`src/rtl/uart_cmd_pkg.sv`:
```
// Shared types and constants for the UART command assembler.
// Contents: FSM state enum, receiver bit period and the default inter-byte timeout.
// No ports (package).
package uart_cmd_pkg;

  typedef enum logic {
    IDLE    = 1'b0,
    COLLECT = 1'b1
  } state_e;

  // clk cycles per UART bit at the system clock / baud rate in use
  localparam int CLK_PER_BIT    = 5208;
  // roughly three 10-bit byte times
  localparam int TO_CYC_DEFAULT = 156250;

endpackage

```
`src/rtl/uart_cmd_timer.sv`:
```
// Inter-byte timeout counter: counts enabled cycles, flags the terminal count.
// Ports: clk/rst_n; clr_i zeroes the count (priority over en_i); en_i increments;
//        expired_o is high while count == TO_CYC-1 (never when TO_CYC == 0).
module uart_cmd_timer #(
  parameter int TO_W   = 18,
  parameter int TO_CYC = 156250
) (
  input  logic clk,
  input  logic rst_n,
  input  logic clr_i,
  input  logic en_i,
  output logic expired_o
);

  logic [TO_W-1:0] cnt_q, cnt_d;

  always_comb begin
    cnt_d = cnt_q;
    if (clr_i) begin
      cnt_d = '0;
    end else if (en_i) begin
      cnt_d = cnt_q + 1'b1;
    end
  end

  always_ff @(posedge clk or negedge rst_n) begin
    if (!rst_n) begin
      cnt_q <= '0;
    end else begin
      cnt_q <= cnt_d;
    end
  end

  generate
    if (TO_CYC == 0) begin : g_disabled
      assign expired_o = 1'b0;
    end else begin : g_enabled
      localparam logic [TO_W-1:0] TERM = TO_W'(TO_CYC - 1);
      assign expired_o = (cnt_q == TERM);
    end
  endgenerate

endmodule

```
`src/rtl/uart_cmd_assembler.sv`:
```
// Packs NUM_BYTES received UART bytes (first byte in the MSBs) into one command word.
// Ports: clk/rst_n; rx_rdy/rx_data/clr_rx_rdy receiver handshake; cmd/cmd_rdy/clr_cmd_rdy
//        command handoff; overrun (sticky, unconsumed command replaced); timeout (partial dropped).
module uart_cmd_assembler
  import uart_cmd_pkg::*;
#(
  parameter int NUM_BYTES = 2,
  parameter int TO_CYC    = TO_CYC_DEFAULT,
  parameter int TO_W      = 18
) (
  input  logic                   clk,
  input  logic                   rst_n,
  input  logic                   rx_rdy,
  input  logic [7:0]             rx_data,
  output logic                   clr_rx_rdy,
  output logic [8*NUM_BYTES-1:0] cmd,
  output logic                   cmd_rdy,
  input  logic                   clr_cmd_rdy,
  output logic                   overrun,
  output logic                   timeout
);

  localparam int SH_W = 8 * (NUM_BYTES - 1);
  localparam logic [2:0] LAST_CNT = 3'(NUM_BYTES - 1);

  state_e                 state_q, state_d;
  logic [2:0]             byte_cnt_q, byte_cnt_d;
  logic [SH_W-1:0]        shadow_q, shadow_d;
  logic [8*NUM_BYTES-1:0] cmd_q, cmd_d;
  logic                   cmd_rdy_q, cmd_rdy_d;
  logic                   clr_rx_q, clr_rx_d;
  logic                   overrun_q, overrun_d;
  logic                   timeout_q, timeout_d;

  logic cap;
  logic to_expired;
  logic to_fire;

  // rx_rdy is still high in the cycle our clear pulse is out; ignore it then.
  assign cap     = rx_rdy & ~clr_rx_q;
  assign to_fire = (state_q == COLLECT) && to_expired && !cap;

  uart_cmd_timer #(
    .TO_W   (TO_W),
    .TO_CYC (TO_CYC)
  ) u_timer (
    .clk       (clk),
    .rst_n     (rst_n),
    .clr_i     ((state_q == IDLE) || cap || to_fire),
    .en_i      (state_q == COLLECT),
    .expired_o (to_expired)
  );

  always_comb begin
    state_d    = state_q;
    byte_cnt_d = byte_cnt_q;
    shadow_d   = shadow_q;
    cmd_d      = cmd_q;
    cmd_rdy_d  = cmd_rdy_q;
    overrun_d  = overrun_q;
    clr_rx_d   = cap;
    timeout_d  = to_fire;

    if (clr_cmd_rdy) begin
      cmd_rdy_d = 1'b0;
      overrun_d = 1'b0;
    end

    if (cap) begin
      if (byte_cnt_q == LAST_CNT) begin
        // Completion: a set of cmd_rdy overrides a coincident acknowledge.
        cmd_d      = {shadow_q, rx_data};
        cmd_rdy_d  = 1'b1;
        if (cmd_rdy_q && !clr_cmd_rdy) begin
          overrun_d = 1'b1;
        end
        byte_cnt_d = '0;
        state_d    = IDLE;
      end else begin
        // Truncating cast keeps the newest SH_W bits of the shift.
        shadow_d   = SH_W'({shadow_q, rx_data});
        byte_cnt_d = byte_cnt_q + 3'd1;
        state_d    = COLLECT;
      end
    end else if (to_fire) begin
      state_d    = IDLE;
      byte_cnt_d = '0;
      shadow_d   = '0;
    end
  end

  always_ff @(posedge clk or negedge rst_n) begin
    if (!rst_n) begin
      state_q    <= IDLE;
      byte_cnt_q <= '0;
      shadow_q   <= '0;
      cmd_q      <= '0;
      cmd_rdy_q  <= 1'b0;
      clr_rx_q   <= 1'b0;
      overrun_q  <= 1'b0;
      timeout_q  <= 1'b0;
    end else begin
      state_q    <= state_d;
      byte_cnt_q <= byte_cnt_d;
      shadow_q   <= shadow_d;
      cmd_q      <= cmd_d;
      cmd_rdy_q  <= cmd_rdy_d;
      clr_rx_q   <= clr_rx_d;
      overrun_q  <= overrun_d;
      timeout_q  <= timeout_d;
    end
  end

  assign clr_rx_rdy = clr_rx_q;
  assign cmd        = cmd_q;
  assign cmd_rdy    = cmd_rdy_q;
  assign overrun    = overrun_q;
  assign timeout    = timeout_q;

endmodule
```
`config.mk`:
```
export PLATFORM = ihp-sg13g2
export DESIGN_NAME = uart_cmd_assembler
export DESIGN_NICKNAME = d
export VERILOG_FILES = /design/src/rtl/uart_cmd_pkg.sv /design/src/rtl/uart_cmd_timer.sv /design/src/rtl/uart_cmd_assembler.sv
export SDC_FILE = /design/constraint.sdc
export NUM_CORES = 1
export LEC_CHECK = 0
export BUFFER_PORTS_ARGS = -buffer_cell sg13g2_buf_4
export CAP_MARGIN = 25
export CORE_AREA = 22 22 140 143
export CTS_CLUSTER_DIAMETER = 60
export DETAILED_ROUTE_END_ITERATION = 10
export DIE_AREA = 0 0 162 165
export GPL_ROUTABILITY_DRIVEN = 1
export GPL_TIMING_DRIVEN = 0
export PLACE_DENSITY = 0.5
export SYNTH_ARGS = -nofsm -noshare
export SYNTH_HDL_FRONTEND = slang
export SYNTH_SLANG_ARGS = --single-unit
```
`constraint.sdc`:
```
create_clock -name clk -period 2.6 [get_ports clk]
set_input_delay 0.26 -clock clk [delete_from_list [all_inputs] [get_ports clk]]
set_output_delay 0.26 -clock clk [all_outputs]
set_load 0.005 [all_outputs]
```
==> impl_metrics.csv, run 1 <==
group,metric,value,unit
run_status,status,"finished, final reports clean",
logic_synthesis,synthSimpleGateAreaFrac,0.1741,
routing,dr.first_iter.drc_count,53,
flow_run,cap_violations,0,
setup_path,rr_worst_depth,6,
logic_synthesis,synthCells,201,
die,io_pins,32,
setup_path,crit_type,"register to register",
setup_path,arrival,1.81,ns
grt,grt_antenna_before_repair,0,
logic_synthesis,yosysSeqAreaShare,0.5995,
finish,syn_to_final_growth,17.85,%
timing,drv_fanout,0,
setup_path,crit_chain,"nand3_1 > or4_1 > nor3_2 > buf_8 > buf_1 > o21ai_1",
die,die_width,162,um
setup_path,r2r-start,"u_timer.cnt_q[3]",
grt,grt_first_pass_wirelength,11680,um
logic_synthesis,synth_comb_area_leader,"simple AND/OR/NAND/NOR gates",
power,p_switching,0.0003801,W
logic_synthesis,synthesis.nets,213,
power,switching_share,0.1869,
power,seqPwrFrac,0.675,
logic_synthesis,synthFlopType,"dfrbpq_1",
hold_path,hold_end,"overrun",
setup_path,cp_slowest_cell,"nor3_2",
power,p_leak,583.1,nW
hold_path,min_path_type,"input port to register",
logic_synthesis,synth_cell_types,25,
grt,grt.total_usage,0.03945,
setup_path,rrSetupSlack,0.91,ns
power,pwr-share-clk,0.155,
timing,max_freq,590.2,MHz
timing,setup_violations,0,
setup_path,endpoint_kind,"register",
die,dieArea,26730,sq um
timing,fin_worst_skew,0.005109,ns
routing,wl_per_cell,28.03,um
clocking,clockRootBuffer,"buf_4",
clocking,cts_buffers,9,
power,p_int,0.001653,W
hold_path,hold_start,"clr_cmd_rdy",
die,n_tap_cell,0,
setup_path,r2r-end,"shadow_q[2]",
setup_path,required,2.71,ns
logic_synthesis,synth-compound-area-share,0.07319,
logic_synthesis,synth_area_leader_cell,"dfrbpq_1",
die,coreArea,13780,sq um
clocking,cts_buffer_depth,2,
power,pwr-share-comb,0.170,
die,rows,31,
clocking,cts_hold_buf,0,
die,die_height,165,um
timing,relSlewSlack,0.8433,
finish,drive_gt1_frac,0.1711,
timing,hold_slack,0.1563,ns
routing,wirelength,7372,um
logic_synthesis,synth_area_leaders,"dfrbpq_1, mux2_1, xnor2_1",
clocking,cts_tree,"done",
finish,nNetsFinal,271,
routing,drc_errors,0,
grt,grt_pass1_vias,1789,
timing,grt_setup_unrepaired,"false",
power,power_density,422.4,nW/um^2
placement,hpwl,5465,um
setup_path,path_max_fanout,8,
timing,hold_violations,0,
die,initial_core_util,0.2965,
timing,fin_tns_setup,0,ns
clocking,clk_transition_reported_paths,0.05,ns
power,ir_worst_vdd,3.977,mV
logic_synthesis,syn_area_per_cell,20.33,sq um
clocking,clk_latency,0.24,ns
timing,slew_viol_final,0,
clocking,ctsResizeCount,0,
routing,drt-pass1-iter-count,4,
routing,vias_per_cell,6.342,
logic_synthesis,yosys_warnings,1,
grt,grt-ovfl-total,0,
finish,final_util,0.3494,
routing,vias,1668,
placement,portBuffers,31,
routing,ant_nets,0,
clocking,htree_levels,3,
grt,grt_max_degree,9,
logic_synthesis,synth_mux_area_frac,0.07105,
setup_path,critical_path.max_stage_delay,0.32,ns
timing,max_slew.worst_pin.slew,0.3928,ns
timing,finalCritPeriodShare,0.6516,
logic_synthesis,synth_top_area_frac,0.5995,
logic_synthesis,syn_area,4086,sq um
logic_synthesis,synth-xor-area-share,0.05329,
placement,gp_congestion,0.4800,
logic_synthesis,ys_ff_latch,50,
clocking,cts_sinks,50,
timing,finalCriticalPeriod,1.694,ns
finish,num_antenna_cells,0,
hold_path,hold_depth,2,
setup_path,crit_path_start_kind,"register",
clocking,cts_setup_buffers,0,
-- metal layers --
metal   share of wire  GRT usage  wire length (um)  up-vias
Metal5              0          0                 0        -
Metal4         0.0069          0                51        0
Metal3           0.48    0.06533              3521       13
Metal1              -          -                 -      883
Metal2           0.52    0.09634              3799      772
-- cell type report --
class	count	area, sq um
fillers	884	8965
flip-flops and latches	50	2449
multi-input cells	138	1519
repair buffers	47	566.1
clock buffers	9	130.6
plain buffers	8	90.72
clock inverters	6	32.66
inverters	5	27.22
-- cells in the final DEF (no fill, tap or decap) --
| cell type | netlist | layout |
|---|---|---|
| buf_8 | 2 | 2 |
| nand3_1 | 6 | 6 |
| a22oi_1 | 9 | 9 |
| inv_1 | 5 | 11 |
| nand4_1 | 7 | 7 |
| a221oi_1 | 3 | 3 |
| o21ai_1 | 14 | 14 |
| nor2b_1 | 2 | 2 |
| a21o_1 | 1 | 1 |
| buf_1 | 6 | 22 |
| or4_2 | 1 | 1 |
| buf_4 | 0 | 40 |
| and2_1 | 1 | 1 |
| a21oi_1 | 2 | 2 |
| or4_1 | 1 | 1 |
| mux2_1 | 16 | 16 |
| or3_1 | 2 | 2 |
| xor2_1 | 3 | 3 |
| nand2b_1 | 6 | 6 |
| dfrbpq_1 | 50 | 50 |
| nor4_1 | 4 | 4 |
| nor3_1 | 18 | 18 |
| nor2_1 | 12 | 12 |
| nand2_1 | 16 | 16 |
| xnor2_1 | 12 | 12 |
| nor3_2 | 2 | 2 |
-- critical path, delay by kind of cell, from the launching register on --
kind	cells	cell delay (ns)
AOI/OAI and AO/OA	1	0.10
DFF	1	0.24
and+or+nand+nor	3	0.89
buffers and inverters	2	0.34
-- worst max-delay path by stage --
stage	startpoint	endpoint	slack (ns)	depth (start not counted)
2_1_floorplan	u_timer.cnt_q[3]	shadow_q[0]	1.39	5
3_3_place_gp	rx_rdy	cmd[10]	1.09	6
3_5_place_dp	u_timer.cnt_q[3]	shadow_q[1]	0.90	6
4_1_cts	u_timer.cnt_q[3]	shadow_q[2]	0.87	6
5_1_grt	u_timer.cnt_q[3]	shadow_q[3]	0.75	6
6_report	u_timer.cnt_q[3]	shadow_q[2]	0.91	6
-- per-stage QoR --
stage	worst slack, ns	power [W]	cells	area [sq um]
after floorplan	1.389	0.001516	201	4086
after global placement	1.088	0.001734	232	4536
after detailed placement	0.8958	0.001747	248	4652
after CTS	0.8678	0.002066	263	4815
after global routing	0.7497	0.002135	263	4815
final	0.9058	0.002034	263	4815
-- cells by family (layout without fill, tap and decap cells) --
| family | count (synthesis) | in the layout |
|---|---|---|
| AO/OA/AOI/OAI | 29 | 29 |
| XOR/XNOR | 15 | 15 |
| buffers and inverters | 13 | 75 |
| flip-flops | 50 | 50 |
| multiplexers | 16 | 16 |
| AND/OR/NAND/NOR | 78 | 78 |
-- synthesized netlist by cell type (all sizes together) (4+ instances only) --
master  instances
nand3           6
nand4           7
nand2b          6
o21ai          14
nor2           12
nor4            4
nor3           20
a22oi           9
inv             5
dfrbpq         50
xnor2          12
mux2           16
buf             8
nand2          16
-- power by group through the flow --
stage          clock, W  sequential [W]  combinational (W)
2_1_floorplan         0         0.00137           0.000144
3_3_place_gp          0         0.00139           0.000347
3_5_place_dp          0         0.00139           0.000357
4_1_cts        0.000332         0.00138           0.000359
5_1_grt        0.000359         0.00139           0.000384
6_report       0.000315         0.00137           0.000346
-- sequential cells by signal (all words and copies together) (netlist names) --
register       flops
cmd_rdy            1
overrun            1
state_q            1
shadow_q           8
u_timer.cnt_q     18
cmd               16
clr_rx_rdy         1
timeout            1
byte_cnt_q         3
Note: power is estimated with default switching activity, not from simulation.
==> run 2: changes to the inputs <==
--- a/config.mk
+++ b/config.mk
@@ -13,7 +13,7 @@
 export DIE_AREA = 0 0 162 165
 export GPL_ROUTABILITY_DRIVEN = 1
 export GPL_TIMING_DRIVEN = 0
-export PLACE_DENSITY = 0.5
+export PLACE_DENSITY = 0.52
 export SYNTH_ARGS = -nofsm -noshare
 export SYNTH_HDL_FRONTEND = slang
 export SYNTH_SLANG_ARGS = --single-unit
==> constraint.sdc (replaced) <==
create_clock -name clk -period 1.4 [get_ports clk]
set_input_delay 0.14 -clock clk [delete_from_list [all_inputs] [get_ports clk]]
set_output_delay 0.14 -clock clk [all_outputs]
set_load 0.005 [all_outputs]
==> run 2 against run 1 <==
  * Core utilization up 0.53 points
  * Via count up 1.6%
  * Combinational power up 88%
  * Count of clock-buffer cells in the layout unchanged
  * Critical endpoint is now u_timer.cnt_q[14]
==> impl_metrics.csv, run 2 (synthesis results as in run 1) <==
group,metric,value,unit
die,initial_core_util,0.2965,
routing,vias,1694,
timing,setup_violations,0,
clocking,clockRootBuffer,"buf_4",
power,pwr-share-clk,0.151,
setup_path,rr_worst_depth,6,
setup_path,arrival,1.44,ns
finish,final_cell_mix,"dfrbpq_1, buf_4, buf_1",
clocking,cts_buffer_depth,2,
routing,ant_nets,0,
setup_path,endpoint_kind,"register",
routing,drc_errors,0,
power,switching_share,0.1835,
finish,regMostFlops,"u_timer.cnt_q",
grt,grt_pass1_vias,1820,
finish,num_antenna_cells,0,
die,die_width,162,um
clocking,cts_tree,"done",
routing,dr.first_iter.drc_count,91,
die,rows,31,
power,p_leak,578.9,nW
finish,drive_gt1_frac,0.1926,
placement,portBuffers,31,
clocking,cts_hold_buf,0,
clocking,cts_buffers,9,
finish,nNetsFinal,278,
timing,max_slew.worst_pin.slew,0.3698,ns
timing,relSlewSlack,0.8525,
setup_path,required,1.50,ns
finish,multiInputGateArea,1530,sq um
run_status,status,"finished, final reports clean",
finish,syn_to_final_growth,19.63,%
setup_path,crit_path_start_kind,"register",
timing,hold_violations,0,
power,p_switching,0.0006921,W
die,coreArea,13780,sq um
power,seqPwrFrac,0.677,
flow_run,cap_violations,0,
grt,grt_max_degree,9,
grt,grt_first_pass_wirelength,11630,um
placement,gp_congestion,0.4838,
setup_path,path_max_fanout,8,
die,io_pins,32,
finish,seq_area,2453,sq um
finish,final_common_cell,"dfrbpq_1",
placement,hpwl,5441,um
routing,drt-pass1-iter-count,4,
clocking,clk_latency,0.24,ns
routing,vias_per_cell,6.274,
power,pwr-share-comb,0.172,
power,power_density,771.7,nW/um^2
routing,wirelength,7345,um
timing,max_freq,748.5,MHz
die,dieArea,26730,sq um
placement,placedCellCount,248,
finish,largest_reg_flops,18,
power,p_int,0.003079,W
clocking,clk_transition_reported_paths,0.05,ns
finish,final_cells,270,
grt,grt_antenna_before_repair,0,
die,n_tap_cell,0,
power,power,0.003772,W
timing,slew_viol_final,0,
grt,grt-ovfl-total,0,
hold_path,hold_depth,2,
power,ir_worst_vdd,9.003,mV
grt,grt.total_usage,0.03907,
die,die_height,165,um
timing,finalCritPeriodShare,0.9543,
setup_path,crit_type,"register to register",
timing,grt_setup_unrepaired,"false",
timing,fin_worst_skew,0.004379,ns
hold_path,min_path_type,"input port to register",
timing,drv_fanout,0,
finish,fillers,888,
timing,finalCriticalPeriod,1.336,ns
clocking,cts_sinks,50,
clocking,htree_levels,3,
routing,wl_per_cell,27.20,um
-- run 2: changes by cell type in the layout (fill, tap and decap cells not counted), sizes merged --
cell	change
buf	+7
-- run 2: path summary, 6_finish.rpt --
check / startpoint / end / slack, ns
max: u_timer.cnt_q[2] / u_timer.cnt_q[14] / 0.06
min: clr_cmd_rdy / overrun / 0.04
max reg2reg: u_timer.cnt_q[2] / u_timer.cnt_q[14] / 0.06
min reg2reg: overrun / overrun / 0.29
max in group asynchronous: rst_n / cmd[2] / 0.44
min in group asynchronous: rst_n / u_timer.cnt_q[7] / 0.22
-- run 2: repair_timing --
item,CTS,global route
cloned,0,0
endpoints found under the setup margin,33,24
pin swaps,2,3
resized for setup,2,5
setup buffers,2,5
-- run 2: stage by stage --
stage	hold WS [ns]	util	setup slack [ns]	area [sq um]	setup TNS [ns]
6_report	0.03511	0.3547	0.06394	4888	0
5_1_grt	0.02118	0.3547	0.0007179	4888	0
4_1_cts	0.02555	0.3508	0.01951	4834	0
3_5_place_dp	0.2798	0.3376	-0.2763	4652	-4.680
3_3_place_gp	0.2754	0.3292	-0.08326	4536	-1.398
2_1_floorplan	0.1959	-	0.1893	4086	0
-- run 2: power groups by stage --
| stage | logic [W] | clock network, W | registers, W |
|---|---|---|---|
| floorplan | 0.000267 | 0 | 0.00255 |
| global placement | 0.000645 | 0 | 0.00258 |
| detailed placement | 0.000662 | 0 | 0.00258 |
| CTS | 0.000669 | 0.000591 | 0.00256 |
| global route | 0.000722 | 0.000640 | 0.00259 |
| finish | 0.000650 | 0.000568 | 0.00255 |
-- run 2: layout make-up --
cell class | count | area share
buffer | 8 | 0.01856
multi-input combinational | 138 | 0.3129
inverter | 5 | 0.005568
clock buffer | 9 | 0.02673
sequential | 50 | 0.5019
clock inverter | 6 | 0.006682
timing repair buffer | 54 | 0.1277
-- run 2: worst max-delay path, stage by stage (launching register included) --
cell and delay, ns:
dfrbpq_1 0.24, nand4_1 0.12, buf_1 0.09, buf_1 0.15, or4_2 0.31, or3_1 0.15, a221oi_1 0.13
-- run 2: metal layers --
metal   wire length (um)  share of wire  vias to the layer above  track usage
Metal1                 -              -                      894            -
Metal2              3940           0.54                      793      0.09668
Metal3              3394           0.46                        7      0.06377
Metal4                11         0.0015                        0            0
Metal5                 0              0                        -            0
